--- config.mk ---
export PLATFORM = ihp-sg13g2
export DESIGN_NAME = mem_ext_arb
export DESIGN_NICKNAME = d
export VERILOG_FILES = /design/src/rtl/mem_ext_arb.sv
export SDC_FILE = /design/constraint.sdc
export NUM_CORES = 1
export LEC_CHECK = 0
export BUFFER_PORTS_ARGS = -buffer_cell sg13g2_buf_4
export CAP_MARGIN = 20
export CORE_MARGIN = 25
export CORE_UTILIZATION = 36
export CTS_BUF_LIST = sg13g2_buf_4 sg13g2_buf_8 sg13g2_buf_16
export DETAILED_ROUTE_END_ITERATION = 10
export PLACE_DENSITY = 0.84
export SLEW_MARGIN = 30
export SYNTH_ARGS = -nofsm -noshare
export SYNTH_HDL_FRONTEND = slang
export SYNTH_SLANG_ARGS = --single-unit
--- constraint.sdc ---
create_clock -name clock -period 1.5 [get_ports clock]
set_clock_uncertainty 0.1 [all_clocks]
set_input_delay 0.3 -clock clock [delete_from_list [all_inputs] [get_ports clock]]
set_output_delay 0.3 -clock clock [all_outputs]
set_load 0.05 [all_outputs]
--- src/rtl/mem_ext_arb.sv ---
// mem_ext_arb: two-requester round-robin arbiter and zero-scrub initializer
// for a one-read-port / one-write-port byte-masked RAM. One read and one
// write may be granted per cycle; a same-address read/write pair defers the read.
module mem_ext_arb #(
  parameter int ADDR_W    = 13,
  parameter int DATA_W    = 64,
  parameter int INIT_ZERO = 1
) (
  input  logic                clock,
  input  logic                reset_n,
  input  logic                rq0_valid,
  output logic                rq0_ready,
  input  logic                rq0_write,
  input  logic [ADDR_W-1:0]   rq0_addr,
  input  logic [DATA_W-1:0]   rq0_wdata,
  input  logic [DATA_W/8-1:0] rq0_mask,
  input  logic                rq1_valid,
  output logic                rq1_ready,
  input  logic                rq1_write,
  input  logic [ADDR_W-1:0]   rq1_addr,
  input  logic [DATA_W-1:0]   rq1_wdata,
  input  logic [DATA_W/8-1:0] rq1_mask,
  output logic                rs0_valid,
  output logic [DATA_W-1:0]   rs0_data,
  output logic                rs1_valid,
  output logic [DATA_W-1:0]   rs1_data,
  output logic [ADDR_W-1:0]   R0_addr,
  output logic                R0_en,
  input  logic [DATA_W-1:0]   R0_data,
  output logic [ADDR_W-1:0]   W0_addr,
  output logic                W0_en,
  output logic [DATA_W-1:0]   W0_data,
  output logic [DATA_W/8-1:0] W0_mask,
  output logic                init_done
);

  localparam int MASK_W = DATA_W / 8;

  typedef enum logic {ST_INIT = 1'b0, ST_RUN = 1'b1} state_t;

  state_t            state_q, state_d;
  logic [ADDR_W-1:0] cnt_q, cnt_d;
  logic              rd_ptr_q, rd_ptr_d;
  logic              wr_ptr_q, wr_ptr_d;
  logic [1:0]        rs_vld_q, rs_vld_d;

  logic [1:0]             req_valid, req_write, rd_req, wr_req;
  logic [1:0][ADDR_W-1:0] req_addr;
  logic [1:0][DATA_W-1:0] req_wdata;
  logic [1:0][MASK_W-1:0] req_mask;
  logic                   rd_any, wr_any, rd_win, wr_win;
  logic                   collide, rd_gnt, wr_gnt;

  assign req_valid = {rq1_valid, rq0_valid};
  assign req_write = {rq1_write, rq0_write};
  assign req_addr  = {rq1_addr, rq0_addr};
  assign req_wdata = {rq1_wdata, rq0_wdata};
  assign req_mask  = {rq1_mask, rq0_mask};
  assign rd_req    = req_valid & ~req_write;
  assign wr_req    = req_valid & req_write;

  // Per-channel round-robin winner; the pointer only matters when both compete.
  // A read hitting the address being written this cycle loses to the write.
  always_comb begin
    rd_any  = |rd_req;
    wr_any  = |wr_req;
    rd_win  = rd_req[1] & (~rd_req[0] | rd_ptr_q);
    wr_win  = wr_req[1] & (~wr_req[0] | wr_ptr_q);
    collide = rd_any & wr_any & (req_addr[rd_win] == req_addr[wr_win]);
    rd_gnt  = rd_any & ~collide;
    wr_gnt  = wr_any;
  end

  // Next state and RAM/handshake drive; all outputs are held low while in reset.
  always_comb begin
    state_d   = state_q;
    cnt_d     = cnt_q;
    rd_ptr_d  = rd_ptr_q;
    wr_ptr_d  = wr_ptr_q;
    rs_vld_d  = '0;
    rq0_ready = 1'b0;
    rq1_ready = 1'b0;
    R0_en     = 1'b0;
    R0_addr   = '0;
    W0_en     = 1'b0;
    W0_addr   = '0;
    W0_data   = '0;
    W0_mask   = '0;
    init_done = 1'b0;
    if (reset_n) begin
      case (state_q)
        ST_INIT: begin
          W0_en   = 1'b1;
          W0_addr = cnt_q;
          W0_mask = '1;
          cnt_d   = cnt_q + 1'b1;
          if (cnt_q == '1) state_d = ST_RUN;
        end
        ST_RUN: begin
          init_done = 1'b1;
          if (rd_gnt) begin
            R0_en            = 1'b1;
            R0_addr          = req_addr[rd_win];
            rd_ptr_d         = ~rd_win;
            rs_vld_d[rd_win] = 1'b1;
          end
          if (wr_gnt) begin
            W0_en    = 1'b1;
            W0_addr  = req_addr[wr_win];
            W0_data  = req_wdata[wr_win];
            W0_mask  = req_mask[wr_win];
            wr_ptr_d = ~wr_win;
          end
          rq0_ready = (rd_gnt & ~rd_win) | (wr_gnt & ~wr_win);
          rq1_ready = (rd_gnt & rd_win) | (wr_gnt & wr_win);
        end
        default: state_d = ST_INIT;
      endcase
    end
  end

  // State, scrub counter, arbitration pointers and one-cycle response tag.
  always_ff @(posedge clock) begin
    if (!reset_n) begin
      state_q  <= (INIT_ZERO != 0) ? ST_INIT : ST_RUN;
      cnt_q    <= '0;
      rd_ptr_q <= 1'b0;
      wr_ptr_q <= 1'b0;
      rs_vld_q <= '0;
    end else begin
      state_q  <= state_d;
      cnt_q    <= cnt_d;
      rd_ptr_q <= rd_ptr_d;
      wr_ptr_q <= wr_ptr_d;
      rs_vld_q <= rs_vld_d;
    end
  end

  // RAM read data is returned to whichever requester owns the response.
  assign rs0_valid = reset_n & rs_vld_q[0];
  assign rs1_valid = reset_n & rs_vld_q[1];
  assign rs0_data  = R0_data;
  assign rs1_data  = R0_data;

endmodule
# Word level (Yosys, flattened, before mapping)
# Index checks and enable logic that the tools add are counted.
[totals]
register_bits = 18
input_bits = 240
out_inout_bits = 233
elab_cells = 77
[classes]
add_sub_neg = 1
n_lt_le_gt_ge = 3
n_eq_ne = 2
n_mux = 36
bitwise_logic = 24
n_reduce_logical = 6
[op_table]
columns = ["operator", "n"]
rows = [
  ["2-to-1 mux 64 bit", 5],
  ["2-to-1 mux 13 bit", 9],
  ["2-to-1 mux 8 bit", 4],
  ["one-hot mux 13 bit (2 select lines)", 1],
  ["one-hot mux 8 bit (2 select lines)", 1],
  ["2-to-1 mux 1 bit", 14],
  ["adder 13 x 1 -> 13 bit (second input constant)", 1],
  ["== test 13 bit", 1],
  ["== test 13 bit (second input constant)", 1],
  ["AND 1 bit", 11],
  ["inverter 1 bit", 6],
  ["AND 2 bit", 2],
  ["less-than comparator 1 x 2 -> 1 bit (second input constant)", 2],
  ["OR 1 bit", 4],
  ["AND reduction 2 bit", 2],
  ["OR reduction 2 bit", 2],
  ["AND reduction 3 bit", 1],
  ["inverter 2 bit", 1],
  ["one-hot mux 1 bit (2 select lines)", 1],
  ["demux 1 bit (select 1 bit)", 1],
  ["greater-or-equal comparator 1 bit (second input constant)", 1],
  ["logical AND 1 bit", 1],
]

# Longest topological paths before layout
# Gate-level depths: netlist of the first run.
[logic_depth]
ltp_word = 15
depth_mapped = 7
depth_no_buf = 5

# Worst setup path after synthesis of the first run
# Ideal clock, no wire load.
[synth_path]
path_type = "input -> output"
start = "input port rq0_valid"
end = "output port W0_mask[2]"
arrival_time_ns = 1.198
t_required_ns = 1.100
setup_slack_ns = -0.098
stages = 7
path_cell_list = "nand3b_1 > and3_1 > buf_4 > buf_2 > and2_1 > a21oi_1 > o21ai_1"
[synth_via]
elab_chain_cells = 9
word_cells_on_any_way = 10
[synth_rtl]
columns = ["item", "line", "source"]
rows = [
  ["start: declaration", "11", "input logic rq0_valid,"],
  ["AND 2 bit *", "60", "assign wr_req = req_valid & req_write;"],
  ["inverter 1 bit", "68", "wr_win = wr_req[1] & (~wr_req[0] | wr_ptr_q);"],
  ["OR 1 bit", "68", ""],
  ["AND 1 bit", "68", ""],
  ["2-to-1 mux 8 bit (implied by the code) (2 in series)", "111", "W0_mask = req_mask[wr_win];"],
  ["2-to-1 mux 8 bit *", "107", "if (wr_gnt) begin"],
  ["one-hot mux 8 bit (2 select lines) *", "91", "case (state_q)"],
  ["2-to-1 mux 8 bit *", "90", "if (reset_n) begin"],
  ["end: declaration", "33", "output logic [DATA_W/8-1:0] W0_mask,"],
]
# Mark *: on every way between the ends. The rest lies on a longest branch, timed or not. The select of a mux whose other input is x is not followed.

# Final worst setup path of the first run
[layout_path]
start = "register wr_ptr_q"
end = "output port W0_mask[4]"
[layout_via]
elab_chain_cells = 7
[layout_rtl]
columns = ["item", "line", "source"]
rows = [
  ["start: declaration", "44", "logic wr_ptr_q, wr_ptr_d;"],
  ["start signal: assignment", "134", "wr_ptr_q <= wr_ptr_d;"],
  ["OR 1 bit", "68", ""],
  ["AND 1 bit", "68", ""],
  ["2-to-1 mux 8 bit (implied by the code) (2 in series)", "111", ""],
  ["2-to-1 mux 8 bit", "107", ""],
  ["one-hot mux 8 bit (2 select lines)", "91", ""],
  ["2-to-1 mux 8 bit", "90", ""],
]
# No other way between the ends. The select of a mux whose other input is x is not followed.

==> run metrics, run 1 <==
dpl hpwl=approximately 24 mm; Int Pwr=~1.3 mW; final setup vio count=100; cell mode on critical path=buf_4; routability cong.=about 0.68; CTS H-Tree Depth=2; first-pass GRT wire length=between 40 and 50 mm; via density per instance=6.09; failing checks=negative setup slack; area post-placement=10100 um2; crit end category=primary output; final worst-path cycle share=1.16; Detail Route Antenna Nets=0; register-to-register path setup slack=approximately 170 ps; startpoint types=flop; Final Worst Setup Slack=-237 ps; Root Driver=buf_4; hold path endpoint=rd_ptr_q; CTS max path bufs=2; drt first pass iters=5; synthesized instance count=between 500 and 600; die area=31200 um2; PortBufs=280; critical path arrival=1340 ps; Layout fillers=about 530; area of the multi-input gates=roughly 4200 um2; DRT iter0 DRCs=420; slew margin rel.=0.883; count leader, synth=nand2_1; Synth Cell Area=a little under 6000 um2; Comb power frac=0.498; largest net degree at the start of global routing=9; Residual DRC=0; clock share of power=0.133; Net Sw Power=0.485 mW; fmax=approximately 0.58 GHz; All-Layer GR Usage=0.134; Final Instance Area=~13000 um2; Hold Crit Depth=2; Die X=between 150 and 200 um; Die Span Y=about 180 um; share of cells above drive strength 1=0.604; hold path startpoint=rd_ptr_q; TritonCTS clock tree=built; post-synthesis register bit count=18; peak supply drop=8.41 mV; area delta synth->final=121%; sw frac=0.271; Sequential Power Share=0.369; clock sink count=18; max-fanout violation count=0; Synth cell types=30; Worst R2R Start=state_q; WL/cell=between 40 and 50 um; number of antenna violations at the first check in global routing=0; status=finished with violations; Yosys top cell by area=nand2_1; Detailed Route WL=about 35 mm; Hold Crit Class=flop to flop; P per Cell Area=around 140 nW/um2; Worst Max-Slew Pin Slew=293 ps; vias in the first global route=5287; via count=5223; I/O Pins=~470; Syn Area/Cell=roughly 10 um2; synth warn=1; CP max-delay cell=dfrbpq_1; final hold slack=210 ps; Synth top area share=0.206; CP Cell Sequence=nand3b_1, and3_2, buf_8, buf_4, and2_1, a21oi_1, o21ai_1, buf_4; kind of critical path=flop to primary output; Reg-to-Reg End=cnt_q[9]; TritonCTS Buffers=5; Core Area=15700 um2; Reg2Reg Depth=6; FF+latch area=882 um2; Largest stage delay, worst path=between 150 and 200 ps; Synth area leaders=nand2_1 21%, buf_1 18%, dfrbpq_1 15%; # diodes=0; Most used DFF post-synth=dfrbpq_1; Post-synth top cells=164 x nand2_1, 145 x buf_1, 80 x a21oi_1; std cell rows=33; register area share after synthesis=0.153; nets@finish=roughly 1.1k; WP data required=about 1100 ps; post-layout min period=~1700 ps; Clk pin slew, worst setup/hold paths=approximately 40 ps; unrepaired setup endpoints after global routing=yes; Worst-Skew Late Latency=between 150 and 200 ps; fin. max-slew vios=0; Starting Density=0.367; Hold Fails Final Rpt=0; LEAKAGE=a little under 400 nW; GR Overflow Total=0; CP max FO=8; Tapcells=0; final core utilization=0.810; maxcap violations=0
[worst max-delay path by stage]
stage,startpoint,to,slack (ps),depth (start not counted)
6_report,wr_ptr_q,W0_mask[4],-240,8
5_1_grt,wr_ptr_q,W0_mask[4],-330,8
4_1_cts,wr_ptr_q,W0_addr[1],-140,8
3_5_place_dp,rq1_write,W0_data[13],-220,8
3_3_place_gp,rq0_addr[11],R0_addr[0],-150,9
2_1_floorplan,rq0_valid,W0_data[17],-80,7
[cell families (layout without fill, tap and decap cells)]
logic type,count (synthesis),count (layout),share of synthesized area
compound gates,113,113,0.191
xor+xnor,25,25,0.0628
buf+inv,183,443,0.235
flops,18,18,0.153
mux,13,13,0.0408
other cells,1,18,0.00126
simple gates,227,227,0.317
[cell usage in the layout, fill, tap and decap left out, drive strengths merged, types with 9 or more instances in the layout]
master,n
a21oi,89
a22oi,15
and2,23
buf,424
dfrbpq,18
inv,19
mux2,13
nand2,165
o21ai,9
tiehi,18
xor2,18
[area by class of cell]
type                            instances  area share
Clock buffer                            5     0.00569
Clock inverter                          2    0.000853
Inverter                               17     0.00825
Multi-Input combinational cell        378       0.326
Sequential cell                        18      0.0691
Tie cell                               18      0.0102
Timing Repair Buffer                  419       0.579
[stage by stage]
step | worst slack (ps) | instances | power [mW] | setup TNS [ps]
final | -237 | 857 | 1.79 | -11960
after global routing | -326 | 857 | 1.86 | -19020
after CTS | -140 | 845 | 1.65 | -5880
after detailed placement | -216 | 825 | 1.32 | -8040
after global placement | -147 | 823 | 1.31 | -5110
after floorplan | -78.9 | 597 | 1.26 | -3170
[registers in the layout, indices dropped and copies added (netlist names)]
name / flops
cnt_q: 13
rd_ptr_q: 1
rs_vld_q: 2
state_q: 1
wr_ptr_q: 1
[layer usage]
metal   GRT usage  wire [um]
Metal2      0.303      15700
Metal3      0.234      16400
Metal4    0.00691       2250
Metal5          0        103
[power by group through the flow]
stage	logic, mW	clock network (mW)	registers [mW]
6_report	0.893	0.238	0.662
5_1_grt	0.931	0.265	0.662
4_1_cts	0.752	0.241	0.662
3_5_place_dp	0.652	0	0.669
3_3_place_gp	0.637	0	0.669
2_1_floorplan	0.597	0	0.668
[critical path: cells and delay by family, from the launching register on]
| kind | cells | cell delay (ps) |
|---|---|---|
| buffers and inverters | 3 | 390 |
| and+or+nand+nor | 3 | 350 |
| DFF | 1 | 190 |
| AOI/OAI and AO/OA | 2 | 230 |
[what timing repair did]
action | in CTS | in global routing
setup buffers | 13 | 21
hold buffers | 0 | 0
endpoints found under the setup margin | 101 | 104
gates resized for setup | 225 | 83
pin swaps | 75 | 76
cloned | 0 | 0
Power figures use the tool's default switching activity.
==> inputs of run 2 (changes only) <==
==> constraint.sdc (replaced) <==
create_clock -name clock -period 1.74 [get_ports clock]
set_clock_uncertainty 0.1 [all_clocks]
set_input_delay 0.348 -clock clock [delete_from_list [all_inputs] [get_ports clock]]
set_output_delay 0.348 -clock clock [all_outputs]
set_load 0.05 [all_outputs]
==> run metrics, run 2 (synthesis gave the netlist of run 1 again) <==
Core Area=15700 um2 (unchanged); startpoint types=input pin; critical path arrival=1340 ps (about the same); post-layout min period=around 1800 ps; final hold slack=211 ps (+0.594 ps); most frequent cells in the layout=248 x buf_4, 147 x nand2_1, 59 x buf_8, 45 x a21oi_1, 44 x a21oi_2; Residual DRC=0 (unchanged); WP data required=1290 ps (+190 ps); Setup crit end=R0_addr[1]; final worst-path cycle share=1.03; GR Overflow Total=0 (unchanged); max-fanout violation count=0 (unchanged); Starting Density=0.367 (unchanged); first-pass GRT wire length=37.6 mm (-16%); Worst Max-Slew Pin Slew=299 ps (+6.17 ps); All-Layer GR Usage=0.113 (-0.0212); CTS H-Tree Depth=2 (unchanged); fmax=between 0.5 and 0.6 GHz; dpl hpwl=24.9 mm (+2.3%); nets@finish=1032 (-5.9%); critical path startpoint=rq1_addr[8]; pre-CTS setup slack=-6.32 ps (+210 ps); kind of critical path=input pin to primary output; register-to-register path setup slack=400 ps (+230 ps); CTS max path bufs=2 (unchanged); Reg-to-Reg End=cnt_q[9]; GR peak layer=Metal2; Detailed Route WL=29.2 mm (-15%); DRT iter0 DRCs=380 (-9.5%); WL/cell=36.9 um (-8.5%); die area=31200 um2 (unchanged); failing checks=negative setup slack; Metal4 Track Usage GR=0.0148 (+0.00792); Die Span Y=177 um (unchanged); peak supply drop=4.81 mV (-43%); clock sink count=18 (unchanged); routability cong.=0.628 (-7.0%); Final Worst Setup Slack=-49.0 ps (+188 ps); largest net degree at the start of global routing=9 (unchanged); drt first pass iters=5 (unchanged); commonest non-fill, non-tap cell in the layout=buf_4; fin. max-slew vios=0 (unchanged); Die X=177 um (unchanged); PortBufs=280 (unchanged); std cell rows=33 (unchanged); P per Cell Area=131 nW/um2 (-7.1%); LEAKAGE=464 nW (+17%); number of antenna violations at the first check in global routing=0 (unchanged); Biggest register=cnt_q; CP max FO=7 (-1); Worst R2R Start=state_q; Tapcells=0 (unchanged); status=finished with violations; TritonCTS Buffers=5 (unchanged); share of cells above drive strength 1=0.509 (-0.0956); via density per instance=5.83 (-4.4%); vias in the first global route=4506 (-15%); unrepaired setup endpoints after global routing=yes; Root Driver=buf_4; maxcap violations=0 (unchanged); via count=4615 (-12%); I/O Pins=473 (unchanged); slew margin rel.=0.881 (-0.00246); max reg flops=13 (unchanged); Worst-Skew Late Latency=190 ps (about the same); # diodes=0 (unchanged); Hold Fails Final Rpt=0 (unchanged); routing usage on Metal3=0.150 (-0.0843); Reg2Reg Depth=6 (unchanged); final setup vio count=16 (-84%); final core utilization=0.667 (-0.143); crit end category=primary output; area delta synth->final=81.7%; GR Util Metal2=0.296 (-0.00619); Detail Route Antenna Nets=0 (unchanged); biggest regs=cnt_q: 13 flops, rs_vld_q: 2 flops; Clk pin slew, worst setup/hold paths=40 ps (about the same); TritonCTS clock tree=built; Hold Crit Class=flop to flop
[run 2: cell count changes in the layout (fill, tap and decap cells not counted), moves of 21 or more]
cell,previous run,this run
buf_8,114,59
nand2_1,101,147
nand2_2,64,18
buf_4,207,248
a21oi_1,7,45
a21oi_2,82,44
buf_1,60,26
buf_16,26,5
[run 2: worst min path at each step]
stage / startpoint / to / cells after the start
6_report: rd_ptr_q / rd_ptr_q / 2
5_1_grt: rd_ptr_q / rd_ptr_q / 2
4_1_cts: rd_ptr_q / rd_ptr_q / 2
3_5_place_dp: rd_ptr_q / rd_ptr_q / 2
3_3_place_gp: rd_ptr_q / rd_ptr_q / 2
2_1_floorplan: rd_ptr_q / rd_ptr_q / 2
[run 2: per-stage QoR]
step	power (mW)	TNS [ps]	instances	area (um2)
finish	1.37	-544	792	10500
global route	1.43	-2400	792	10500
CTS	1.32	0	785	9600
detailed placement	1.11	-11.1	778	9510
global placement	1.09	-3.52	778	9510
floorplan	1.08	0	597	5900
[run 2: area by class of cell]
type	count	area [um2]
Sequential cell	18	884
Clock inverter	2	10.9
Timing Repair Buffer	354	5520
Multi-Input combinational cell	378	3780
Fill cell	752	5250
Clock buffer	5	72.6
Inverter	17	94.3
Tie cell	18	131
[run 2: metal layers]
metal | share of wire | routed length, um
Metal2 | 0.57 | 16500
Metal3 | 0.37 | 10700
Metal4 | 0.051 | 1500
Metal5 | 0.016 | 467
[run 2: power breakdown]
group | switching [mW] | internal (mW)
logic | 0.244 | 0.344
registers | 0.00566 | 0.566
clock network | 0.101 | 0.109
total | 0.351 | 1.02
[run 2: timing repair]
item	4_1_cts	5_1_grt
endpoints found under the setup margin	4	96
pin swaps	2	25
hold buffers	0	0
resized for setup	1	128
setup buffers	0	7
[run 2: critical path, stage by stage]
cell and delay (ps):
buf_4 70, xor2_1 120, nor4_2 180, nand4_1 200
nand2_2 150, buf_8 120, a21oi_2 40, buf_8 100
